`config.mk`:
```
export PLATFORM = asap7
export DESIGN_NAME = rob_finish_arb
export DESIGN_NICKNAME = d
export VERILOG_FILES = /design/src/rtl/rob_pkg.sv /design/src/rtl/finish_fifo.sv /design/src/rtl/rob_finish_arb.sv
export SDC_FILE = /design/constraint.sdc
export NUM_CORES = 1
export LEC_CHECK = 0
export ABC_CLOCK_PERIOD_IN_PS = 335
export BUFFER_PORTS_ARGS = -buffer_cell BUFx2_ASAP7_75t_R
export CAP_MARGIN = 20
export CORE_MARGIN = 1
export CORE_UTILIZATION = 40
export CORNER = BC
export DETAILED_ROUTE_END_ITERATION = 10
export GPL_ROUTABILITY_DRIVEN = 0
export PLACE_DENSITY_LB_ADDON = 0.12
export SLEW_MARGIN = 20
export SYNTH_ARGS = -nofsm -noshare
export SYNTH_HDL_FRONTEND = slang
export SYNTH_SLANG_ARGS = --single-unit
```
`constraint.sdc`:
```
# times in ps, capacitances in fF
create_clock -name clk -period 335 [get_ports clk]
set_clock_uncertainty 20 [all_clocks]
set_input_delay 0 -clock clk [delete_from_list [all_inputs] [get_ports clk]]
set_output_delay 0 -clock clk [all_outputs]
set_load 1 [all_outputs]
```
`src/rtl/rob_pkg.sv`:
```
// rob_pkg: ROB-wide sizing constants and the shared ROB index type.
package rob_pkg;
  localparam int DEF_ROB_SIZE = 128;
  localparam int ROB_IDX_W = $clog2(DEF_ROB_SIZE);
  localparam int DEF_NUM_REQ = 4;
  localparam int DEF_BUF_DEPTH = 2;
  typedef logic [ROB_IDX_W-1:0] rob_idx_t;
endpackage

```
`src/rtl/finish_fifo.sv`:
```
// finish_fifo: small per-port completion FIFO with a head-of-queue output.
module finish_fifo #(
  parameter int DEPTH = 2,
  parameter int W = 7
) (
  input  logic                     clk,
  input  logic                     rst,
  input  logic                     push,
  input  logic                     pop,
  input  logic                     clr,
  input  logic [W-1:0]             din,
  output logic [W-1:0]             dout,
  output logic [$clog2(DEPTH):0]   count,
  output logic                     full,
  output logic                     empty
);
  localparam int AW = $clog2(DEPTH);
  logic [W-1:0] mem [DEPTH];
  logic [AW-1:0] wp, rp;
  always_ff @(posedge clk)
    if (push & ~clr) mem[wp] <= din;
  always_ff @(posedge clk or negedge rst)
    if (!rst) begin
      wp <= '0;
      rp <= '0;
      count <= '0;
    end else if (clr) begin
      wp <= '0;
      rp <= '0;
      count <= '0;
    end else begin
      if (push) wp <= wp + 1'b1;
      if (pop) rp <= rp + 1'b1;
      count <= count + (AW+1)'(push) - (AW+1)'(pop);
    end
  assign dout = mem[rp];
  assign full = count == (AW+1)'(DEPTH);
  assign empty = count == '0;
endmodule

```
`src/rtl/rob_finish_arb.sv`:
```
// rob_finish_arb: round-robin arbiter funnelling unit completions into the ROB finish port.
module rob_finish_arb
  import rob_pkg::*;
#(
  parameter int NUM_REQ = DEF_NUM_REQ,
  parameter int ROB_SIZE = DEF_ROB_SIZE,
  parameter int BUF_DEPTH = DEF_BUF_DEPTH,
  localparam int IDXW = $clog2(ROB_SIZE)
) (
  input  logic                    clk,
  input  logic                    rst,
  input  logic [NUM_REQ-1:0]      req_valid,
  input  logic [NUM_REQ*IDXW-1:0] req_rob_entry,
  output logic [NUM_REQ-1:0]      req_ready,
  input  logic                    flush,
  output logic                    uop_finish,
  output logic [IDXW-1:0]         uop_finish_rob_entry,
  output logic                    idle
);
  localparam int RRW = (NUM_REQ > 1) ? $clog2(NUM_REQ) : 1;
  logic [NUM_REQ-1:0] push, pop, full, empty, cand;
  logic [IDXW-1:0] head [NUM_REQ];
  logic [$clog2(BUF_DEPTH):0] count [NUM_REQ];
  logic [RRW-1:0] rr, win, nxt;
  logic found;
  genvar i;
  generate
    for (i = 0; i < NUM_REQ; i++) begin : g_port
      assign req_ready[i] = ~full[i];
      assign push[i] = req_valid[i] & req_ready[i] & ~flush;
      assign pop[i] = found & (win == RRW'(i)) & ~flush;
      assign cand[i] = count[i] != '0;
      finish_fifo #(.DEPTH(BUF_DEPTH), .W(IDXW)) u_fifo (
        .clk(clk), .rst(rst), .push(push[i]), .pop(pop[i]), .clr(flush),
        .din(req_rob_entry[i*IDXW +: IDXW]), .dout(head[i]), .count(count[i]),
        .full(full[i]), .empty(empty[i])
      );
    end
  endgenerate
  // descending scan so the candidate closest to rr is the last (winning) assignment
  always_comb begin
    win = '0;
    found = 1'b0;
    for (int k = NUM_REQ - 1; k >= 0; k--)
      if (cand[(int'(rr) + k) % NUM_REQ]) begin
        win = RRW'((int'(rr) + k) % NUM_REQ);
        found = 1'b1;
      end
    nxt = (int'(win) == NUM_REQ - 1) ? '0 : win + 1'b1;
  end
  always_ff @(posedge clk or negedge rst)
    if (!rst) begin
      rr <= '0;
      uop_finish <= 1'b0;
      uop_finish_rob_entry <= '0;
    end else if (flush) begin
      rr <= '0;
      uop_finish <= 1'b0;
    end else begin
      uop_finish <= found;
      if (found) begin
        uop_finish_rob_entry <= head[win];
        rr <= nxt;
      end
    end
  assign idle = &empty & ~uop_finish;
endmodule

```
## Word-level counts from Yosys, hierarchy flattened

Memories as Yosys holds them, arrays and structs flattened.
Index checks and enable logic that the tools add are counted.

- Bits in writable memories: 56
- Output and inout port bits: 13
- Register bits after elaboration: 26
- Input bits: 35
- Memories: 4
- Logic and storage cells: 160

Memories:

| memory | depth | bits a word | rd ports | clocked after Yosys merged registers in | write ports | RTL line | text |
|---|---|---|---|---|---|---|---|
| g_port[0].u_fifo.mem | 2 | 7 | 1 | 0 | 1 | finish_fifo.sv:18 | `logic [W-1:0] mem [DEPTH];` |
| g_port[1].u_fifo.mem | 2 | 7 | 1 | 0 | 1 | finish_fifo.sv:18 |  |
| g_port[2].u_fifo.mem | 2 | 7 | 1 | 0 | 1 | finish_fifo.sv:18 |  |
| g_port[3].u_fifo.mem | 2 | 7 | 1 | 0 | 1 | finish_fifo.sv:18 |  |

- Equality and inequality tests: 8
- $add $sub $neg: 20
- Bitwise logic cells: 31
- Reduce and logical (&&, ||, !) cells: 23
- Order comparisons: 5
- Multiplexer cells: 54

Operators by type and width:

| operator | count |
|---|---|
| $mux 1 | 36 |
| $reduce_bool 2->1 | 13 |
| $mux 2 | 11 |
| $and 1x1->1 | 21 |
| $bmux 7 s2 | 1 |
| $mux 7 | 2 |
| $eq 2x2->1 const B | 6 |
| $lt 3x4->1 const B | 3 |
| $logic_not 2->1 | 5 |
| $add 1x1->1 const B | 8 |
| $add 2x1->2 | 4 |
| $bmux 1 s2 | 4 |
| $sub 2x1->2 | 4 |
| $not 1->1 | 6 |
| $reduce_or 2->1 | 3 |
| $add 2x1->2 const B | 2 |
| $add 2x2->2 const B | 2 |
| $eq 2x1->1 const B | 2 |
| $reduce_and 4->1 | 1 |
| $and 1x1->1 const A | 3 |
| $ge 3x3->1 const B | 1 |
| $lt 2x3->1 const B | 1 |
| $not 2->3 | 1 |
| $reduce_and 2->1 | 1 |

## Logic depth before layout (Yosys ltp)

Gate-level depths: netlist (run 1).

- Depth in word-level cells: 15
- Mapped depth: 10
- Mapped depth without buffers: 7

## Cells and area by module

Synthesis (run 1) repeated with hierarchy kept, for this count alone.

- Cells, all modules: 487
- Area total of the unflattened synthesis: 64.954 µm²

Modules (own cells, without submodules):

| module | cells each | area each (µm²) | sequential area each (µm²) | times used |
|---|---|---|---|---|
| finish_fifo (g_port[1].u_fifo ...) | 96 | 12.932 | 5.599 | 3 |
| rob_finish_arb | 105 | 13.661 | 3.791 | 1 |
| finish_fifo (g_port[0].u_fifo) | 94 | 12.495 | 5.599 | 1 |

## Least setup slack after synthesis (run 1)

OpenSTA, ideal clock, no wires.

- Path kind: register -> register
- Start: register g_port[1].u_fifo.count[0]
- End: register uop_finish_rob_entry[2]
- Period minus slack after synthesis: 269.6 ps
- Required time: 299.9 ps
- Stages on the path, launching flop included: 10
- Data arrival time: 234.6 ps
- Path buffers: 2
- Setup time: 15.1 ps
- Slack: 65.4 ps
- Path through: DFFASRHQNx1 > AND2x6 > AO32x1 > AO222x2 > BUFx6f > BUFx12f > OR3x1 > OA211x2 > AO21x1 > AOI21x1

- Longest elaborated chain between the ends: 12
- Elaborated cells between the ends (all ways): 25
- Classes of those cells: mux (22); bitwise (1); reduce/logical (2)

RTL lines:

| item | RTL line | text |
|---|---|---|
| start: declaration | finish_fifo.sv:13 | `output logic [$clog2(DEPTH):0] count,` |
| start signal: assignment | finish_fifo.sv:34 | `count <= count + (AW+1)'(push) - (AW+1)'(pop);` |
| $reduce_bool 2->1 (*) | rob_finish_arb.sv:32 | `assign cand[i] = count[i] != '0;` |
| $bmux 1 s2 | rob_finish_arb.sv:45 | `if (cand[(int'(rr) + k) % NUM_REQ]) begin` |
| $mux 1 (not written as such) (2 in a row) | rob_finish_arb.sv:45 |  |
| $mux 2 (4 in a row) | rob_finish_arb.sv:45 |  |
| $not 2->3 (not written as such) | rob_finish_arb.sv:62 | `uop_finish_rob_entry <= head[win];` |
| $bmux 7 s2 | rob_finish_arb.sv:62 |  |
| $mux 7 (not written as such) (2 in a row) | rob_finish_arb.sv:62 |  |
| end signal: assignment | rob_finish_arb.sv:62 |  |
| end: declaration | rob_finish_arb.sv:17 | `output logic [IDXW-1:0] uop_finish_rob_entry,` |

Every way passes the cells marked *; elsewhere a longest branch is shown, timed or not. The select of a mux whose other input is x is not followed.
A chain may end at the register's enable or synchronous reset.

## Worst setup path in the final report (run 1)

- Start: register g_port[1].u_fifo.count[0]
- End: register g_port[1].u_fifo.rp

- Longest elaborated chain between the ends: 12
- Elaborated cells between the ends (all ways): 24
- Classes of those cells: eq/ne (1); mux (19); bitwise (2); reduce/logical (2)

RTL lines:

| item | RTL line | text |
|---|---|---|
| $reduce_bool 2->1 (*) | rob_finish_arb.sv:32 |  |
| $bmux 1 s2 | rob_finish_arb.sv:45 |  |
| $mux 1 (not written as such) (2 in a row) | rob_finish_arb.sv:45 |  |
| $mux 2 (4 in a row) | rob_finish_arb.sv:45 |  |
| $eq 2x1->1 | rob_finish_arb.sv:31 | `assign pop[i] = found & (win == RRW'(i)) & ~flush;` |
| $and 1x1->1 (*) (2 in a row) | rob_finish_arb.sv:31 |  |
| $reduce_bool 2->1 (no line) (*) | -- |  |
| end signal: assignment | finish_fifo.sv:33 | `if (pop) rp <= rp + 1'b1;` |
| end: declaration | finish_fifo.sv:19 | `logic [AW-1:0] wp, rp;` |

Marks and branches as above.

==> results of run 1 <==
==> worst max-delay path by stage <==
stage                                        start                             endpoint  slack, ps  cells after the start
6_report       g_port[1].u_fifo.count[0]$_DFF_PN0_      g_port[1].u_fifo.rp$_DFFE_PN0P_         37                      7
5_1_grt        g_port[1].u_fifo.count[0]$_DFF_PN0_  g_port[1].u_fifo.count[0]$_DFF_PN0_         32                      7
2_1_floorplan  g_port[1].u_fifo.count[0]$_DFF_PN0_  uop_finish_rob_entry[2]$_DFFE_PN0P_         65                      9
3_5_place_dp   g_port[1].u_fifo.count[0]$_DFF_PN0_      g_port[1].u_fifo.rp$_DFFE_PN0P_         43                      7
3_3_place_gp   g_port[1].u_fifo.count[0]$_DFF_PN0_      g_port[1].u_fifo.rp$_DFFE_PN0P_         46                      7
4_1_cts        g_port[1].u_fifo.count[0]$_DFF_PN0_      g_port[1].u_fifo.rp$_DFFE_PN0P_         42                      7
==> cells in the final DEF, fill, tap and decap left out, types with 10 or more instances in the layout <==
cell / instances
AND2x2: 57
AO21x1: 79
BUFx2: 244
DFFASRHQNx1: 26
DFFHQNx1: 56
INVx1: 31
NAND2x1: 46
NOR2x1: 30
OA21x2: 39
OR3x1: 16
TIEHIx1: 26
XNOR2x2: 10
==> stage by stage <==
stage	setup slack (ps)	util, %	instances	area [sq um]	power [W]
3_3_place_gp	46.0	44.4	609	66.8	0.00206
3_5_place_dp	43.2	44.4	609	66.8	0.00206
6_report	37.4	55.0	820	82.6	0.00241
2_1_floorplan	65.4	-	493	62.7	0.00198
5_1_grt	31.7	55.0	820	82.6	0.00250
4_1_cts	41.6	51.7	752	77.7	0.00237
==> cell families after synthesis <==
| group | Yosys count | synth area share (%) |
|---|---|---|
| buf+inv | 55 | 5.80 |
| other cells | 1 | 0.0710 |
| xor+xnor | 13 | 3.39 |
| simple gates | 172 | 25.1 |
| flops | 82 | 42.5 |
| compound gates | 145 | 23.1 |
==> per-layer routing <==
metal	GRT usage (%)	vias up	wire, microns
M7	0	-	0
M6	0	0	0
M5	2.80	0	46
M4	2.27	46	92
M3	14.6	193	632
M2	18.9	2647	566
M1	-	2053	-
==> critical path, stage by stage (launching register included) <==
cell,delay [ps]
DFFASRHQNx1,61
AND2x6,28
AO32x1,22
AO222x2,51
NOR2x2,34
AND2x2,28
XNOR2x2,23
AND2x2,14
==> where the power goes <==
group | internal, W | switching (W)
Combinational | 0.000806 | 0.000579
Clock | 0.000108 | 0.000126
Sequential | 0.000649 | 0.000139
Total | 0.00156 | 0.000844
==> layout make-up <==
class / instances / area [sq um]
clock buffers: 14 / 1.53
flip-flops and latches: 82 / 26.2
repair buffers: 245 / 17.9
clock inverters: 2 / 0.117
multi-input cells: 330 / 31.8
tie cells: 26 / 1.14
well taps: 90 / 2.62
fillers: 839 / 67.6
inverters: 31 / 1.37
==> flip-flops by register name (all words and copies together) (netlist names) <==
signal	cells
uop_finish	1
rr	2
g_port.u_fifo.rp	4
uop_finish_rob_entry	7
g_port.u_fifo.wp	4
g_port.u_fifo.count	8
g_port.u_fifo.mem	56
==> results.cfg, run 1 <==
[floorplanning]
dieArea_sq_um = 208
core_area_sq_um = 150
die_height_microns = 14.4
start_util_pct = 41.0
dieWidth_microns = 14.4
io_pins = 48
rows = 45

[clock_network]
cts.repair.resized = 0
clk_latency_ps = 48
numCtsBuffers = 9
cts.reportedPaths.clkPinSlew_ps = 18
cts.sinks = 82
root_buffer = BUFx4
cts_buffer_depth = 2
cts_tree = built
cts_setup_buffers = 0
h-tree-depth = 3
cts_hold_buffers = 127

[global_route]
grt_pass1_vias = 4495
grt_pass1_wl_microns = 2100
grt_max_degree = 27
globalRouteOverflowTotal = 0
track_usage_pct = 7.88

[synthesis]
syn_avg_cell_area_sq_um = 0.132
synth_ff_type = DFFHQNx1
synth_top_area_cell = DFFHQNx1
syn_inst = 468
syn_area_sq_um = 61.6
ys_top_cells_by_area = DFFHQNx1 27%, DFFASRHQNx1 16%, AO21x1 11%
ys_seq_elements = 82
synth_most_common_cell = AO21x1
synthTopCellsByCount = 79 x AO21x1, 57 x AND2x2, 56 x DFFHQNx1, 46 x NAND2x1, 39 x OA21x2
ys_async_sr_fraction_pct = 31.7
synth_cell_types = 32
yosys_warnings = 1
yosysSeqAreaShare_pct = 42.5
synth_top_area_share_pct = 26.5

[routing]
drc = 0
dr.pass1.iters = 4
postRouteAntennaNets = 0
routed_wl_microns = 1340
viasPerCell = 6.02
routedWlPerCell_microns = 1.63
drt_iter0_markers = 97
vias = 4939

[critical_path]
reg2reg_slack_ps = 37
required_ps = 352
path_max_fanout = 18
worst-r2r-cell-count = 7
worstPathArrival_ps = 315
critical_path.endpoint_type = flip-flop
critical_path_class = flip-flop to flip-flop
cp-start-kind = flip-flop
r2r_end = g_port[1].u_fifo.rp$_DFFE_PN0P_
r2r-start = g_port[1].u_fifo.count[0]$_DFF_PN0_

[run]
maxCapViolCount = 0

[run_status]
status = complete, no violations

[placed_design]
port_buffers = 47
hpwlAfterDp_microns = 848

[min_path]
min_to = g_port[1].u_fifo.count[1]$_DFF_PN0_
min_path_cells = 8
hold_start = req_valid[1]
min_path_type = primary input to flip-flop

[final_layout]
nets = 760
antennaDiodeCount = 0
drive_gt1_share_pct = 52.9
syn_to_final_growth_pct = 34.2

[timing]
relSlewSlack_pct = 66.7
setup_tns_ps = 0
hold_violations = 0
setup_viol = 0
fmax_ghz = 3.36
rsz0062_at_grt = false
worst_pin_slew_ps = 107
fin_crit_sh_pct = 88.8
final-max-slew-violation-count = 0
whs_ps = 0.417
fin_crit_ps = 298

[power]
powerDensity_nw_per_um2 = 29100
peakVddDrop_v = 0.00737
leakagePower_nw = 47.6
(Power assumes the default switching activity.)
==> inputs of run 2 (changes only) <==
- ABC_AREA: default -> 1
- ABC_CLOCK_PERIOD_IN_PS: 335 -> default
==> results.cfg, run 2 <==
[run_status]
status = complete, no violations

[floorplanning]
start_util_pct = 40.5
io_pins = 48
dieWidth_microns = 14.8
dieArea_sq_um = 220
die_height_microns = 14.8
core_area_sq_um = 162
rows = 47

[final_layout]
final_common_cell = BUFx2
nets = 804
syn_to_final_growth_pct = 32.6
drive_gt1_share_pct = 44.7
regMostFlops = g_port.u_fifo.mem
layout_common_cells = 243 x BUFx2, 70 x NAND2x1, 63 x INVx1
largest_reg_flops = 56
fill_cells = 871
top_regs = g_port.u_fifo.mem x56, g_port.u_fifo.count x8, uop_finish_rob_entry x7
antennaDiodeCount = 0

[timing]
setup_viol = 0
worst_pin_slew_ps = 112
fin_crit_ps = 323
final-max-slew-violation-count = 0
setup_tns_ps = 0
rsz0062_at_grt = false
fin_crit_sh_pct = 96.5
relSlewSlack_pct = 64.8
hold_violations = 0
fmax_ghz = 3.09

[clock_network]
cts.sinks = 82
numCtsBuffers = 9
clk_latency_ps = 49
h-tree-depth = 3
cts_setup_buffers = 0
root_buffer = BUFx4
cts_buffer_depth = 2
cts_tree = built
cts.reportedPaths.clkPinSlew_ps = 20

[synthesis]
syn_avg_cell_area_sq_um = 0.127
synth_most_common_cell = NAND2x1
yosys_warnings = 1
synth_top_area_share_pct = 24.8
yosysSeqAreaShare_pct = 39.8
synthTopCellsByCount = 70 x NAND2x1, 63 x INVx1, 62 x AO21x1, 56 x DFFHQNx1, 44 x OA21x2
ys_top_cells_by_area = DFFHQNx1 25%, DFFASRHQNx1 15%, NAND2x1 9.3%
synth_ff_type = DFFHQNx1
syn_inst = 517
ys_async_sr_fraction_pct = 31.7
syn_area_sq_um = 65.8
synth_top_area_cell = DFFHQNx1
ys_seq_elements = 82
synth_cell_types = 32

[power]
leakagePower_nw = 48.8
p_int_w = 0.00149
comb_power_share_pct = 58.3
p_sw_share_pct = 42.3
clkPwrFrac_pct = 10.9
power_frac_seq_pct = 30.8
power_w = 0.00257
power.switching_w = 0.00109
powerDensity_nw_per_um2 = 29500
peakVddDrop_v = 0.00691

[routing]
dr.pass1.iters = 4
drt_iter0_markers = 112
postRouteAntennaNets = 0
drc = 0
viasPerCell = 5.92
routed_wl_microns = 1410
vias = 5135
routedWlPerCell_microns = 1.62

[critical_path]
critical_path_class = flip-flop to flip-flop
critical_path.endpoint_type = flip-flop
worstPathArrival_ps = 339
reg2reg_slack_ps = 12
path_max_fanout = 13
cp-start-kind = flip-flop
required_ps = 351

[global_route]
grt_pass1_wl_microns = 2270
grt_pass1_vias = 4799
globalRouteOverflowTotal = 0
track_usage_pct = 7.87
grt_max_degree = 27

[run]
maxCapViolCount = 0

[placed_design]
port_buffers = 47
hpwlAfterDp_microns = 951

[min_path]
min_path_type = primary input to flip-flop
## run 2: cells by family (layout without fill, tap and decap cells)
group / after synthesis / count (layout) / synth area share, %
simple gates: 173 / 173 / 24.9
compound gates: 161 / 161 / 25.8
buf+inv: 94 / 326 / 8.02
flops: 82 / 82 / 39.8
xor+xnor: 6 / 6 / 1.48
other cells: 1 / 26 / 0.0664
## run 2: per-layer routing
metal | wire length [microns] | global-route usage (%)
M2 | 580 | 17.5
M3 | 712 | 16.2
M4 | 70 | 1.76
M5 | 44 | 2.62
M6 | 0 | 0
M7 | 0 | 0
## run 2: worst max-delay path, stage by stage, from the launching register on
cell	delay, ps
DFFASRHQNx1	44
BUFx6f	23
INVx3	15
AOI21x1	13
NOR2x1	14
AND2x2	21
INVx1	9
OAI21x1	10
NAND2x2	13
AOI21x1	42
INVx1	26
AOI21x1	12
BUFx2	16
OA21x2	15
BUFx2	13
## run 2: layout make-up
cell class,count,area [sq um],share of cell area (%)
well taps,94,2.74,3.14
clock buffers,14,1.84,2.10
tie cells,26,1.14,1.30
repair buffers,244,17.9,20.5
multi-input cells,340,34.3,39.3
inverters,66,2.96,3.39
clock inverters,2,0.219,0.251
flip-flops and latches,82,26.2,30.0
## run 2: worst paths after layout
check,from,to,cells after the start
setup reg to reg,rr[0]$_DFFE_PN0P_,g_port[2].u_fifo.rp$_DFFE_PN0P_,14
min in group asynchronous,rst,g_port[0].u_fifo.count[1]$_DFF_PN0_,7
hold / removal,req_rob_entry[15],g_port[2].u_fifo.mem[0][1]$_DFFE_PP_,7
setup / recovery,rr[0]$_DFFE_PN0P_,g_port[2].u_fifo.rp$_DFFE_PN0P_,14
max in group asynchronous,rst,g_port[0].u_fifo.count[0]$_DFF_PN0_,8
hold reg to reg,uop_finish_rob_entry[5]$_DFFE_PN0P_,uop_finish_rob_entry[5]$_DFFE_PN0P_,1
## run 2: power groups by stage
stage | Combinational (W) | Clock [W] | Sequential (W)
after global placement | 0.00136 | 0 | 0.000805
after global routing | 0.00158 | 0.000294 | 0.000803
after CTS | 0.00148 | 0.000284 | 0.000792
final | 0.00150 | 0.000280 | 0.000791
after detailed placement | 0.00137 | 0 | 0.000805
after floorplan | 0.00130 | 0 | 0.000748
## run 2: through the flow
| step | worst slack [ps] | instance area [sq um] | hold slack [ps] | std cells | utilization [%] |
|---|---|---|---|---|---|
| 6_report | 11.9 | 87.3 | 0.522 | 868 | 53.8 |
| 5_1_grt | 1.70 | 87.3 | 0.130 | 868 | 53.8 |
| 4_1_cts | 18.6 | 83.2 | -45.3 | 812 | 51.2 |
| 3_5_place_dp | 22.7 | 71.1 | -3.02 | 658 | 43.8 |
| 3_3_place_gp | 26.9 | 71.1 | -3.33 | 658 | 43.8 |
| 2_1_floorplan | 42.5 | 66.9 | -36.9 | 542 | - |
## run 2: what timing repair did
item | in CTS | in global routing
hold buffers | 138 | 56
endpoints found under the hold margin | 98 | 50
resized for setup | 0 | 0
endpoints found under the setup margin | 0 | 0
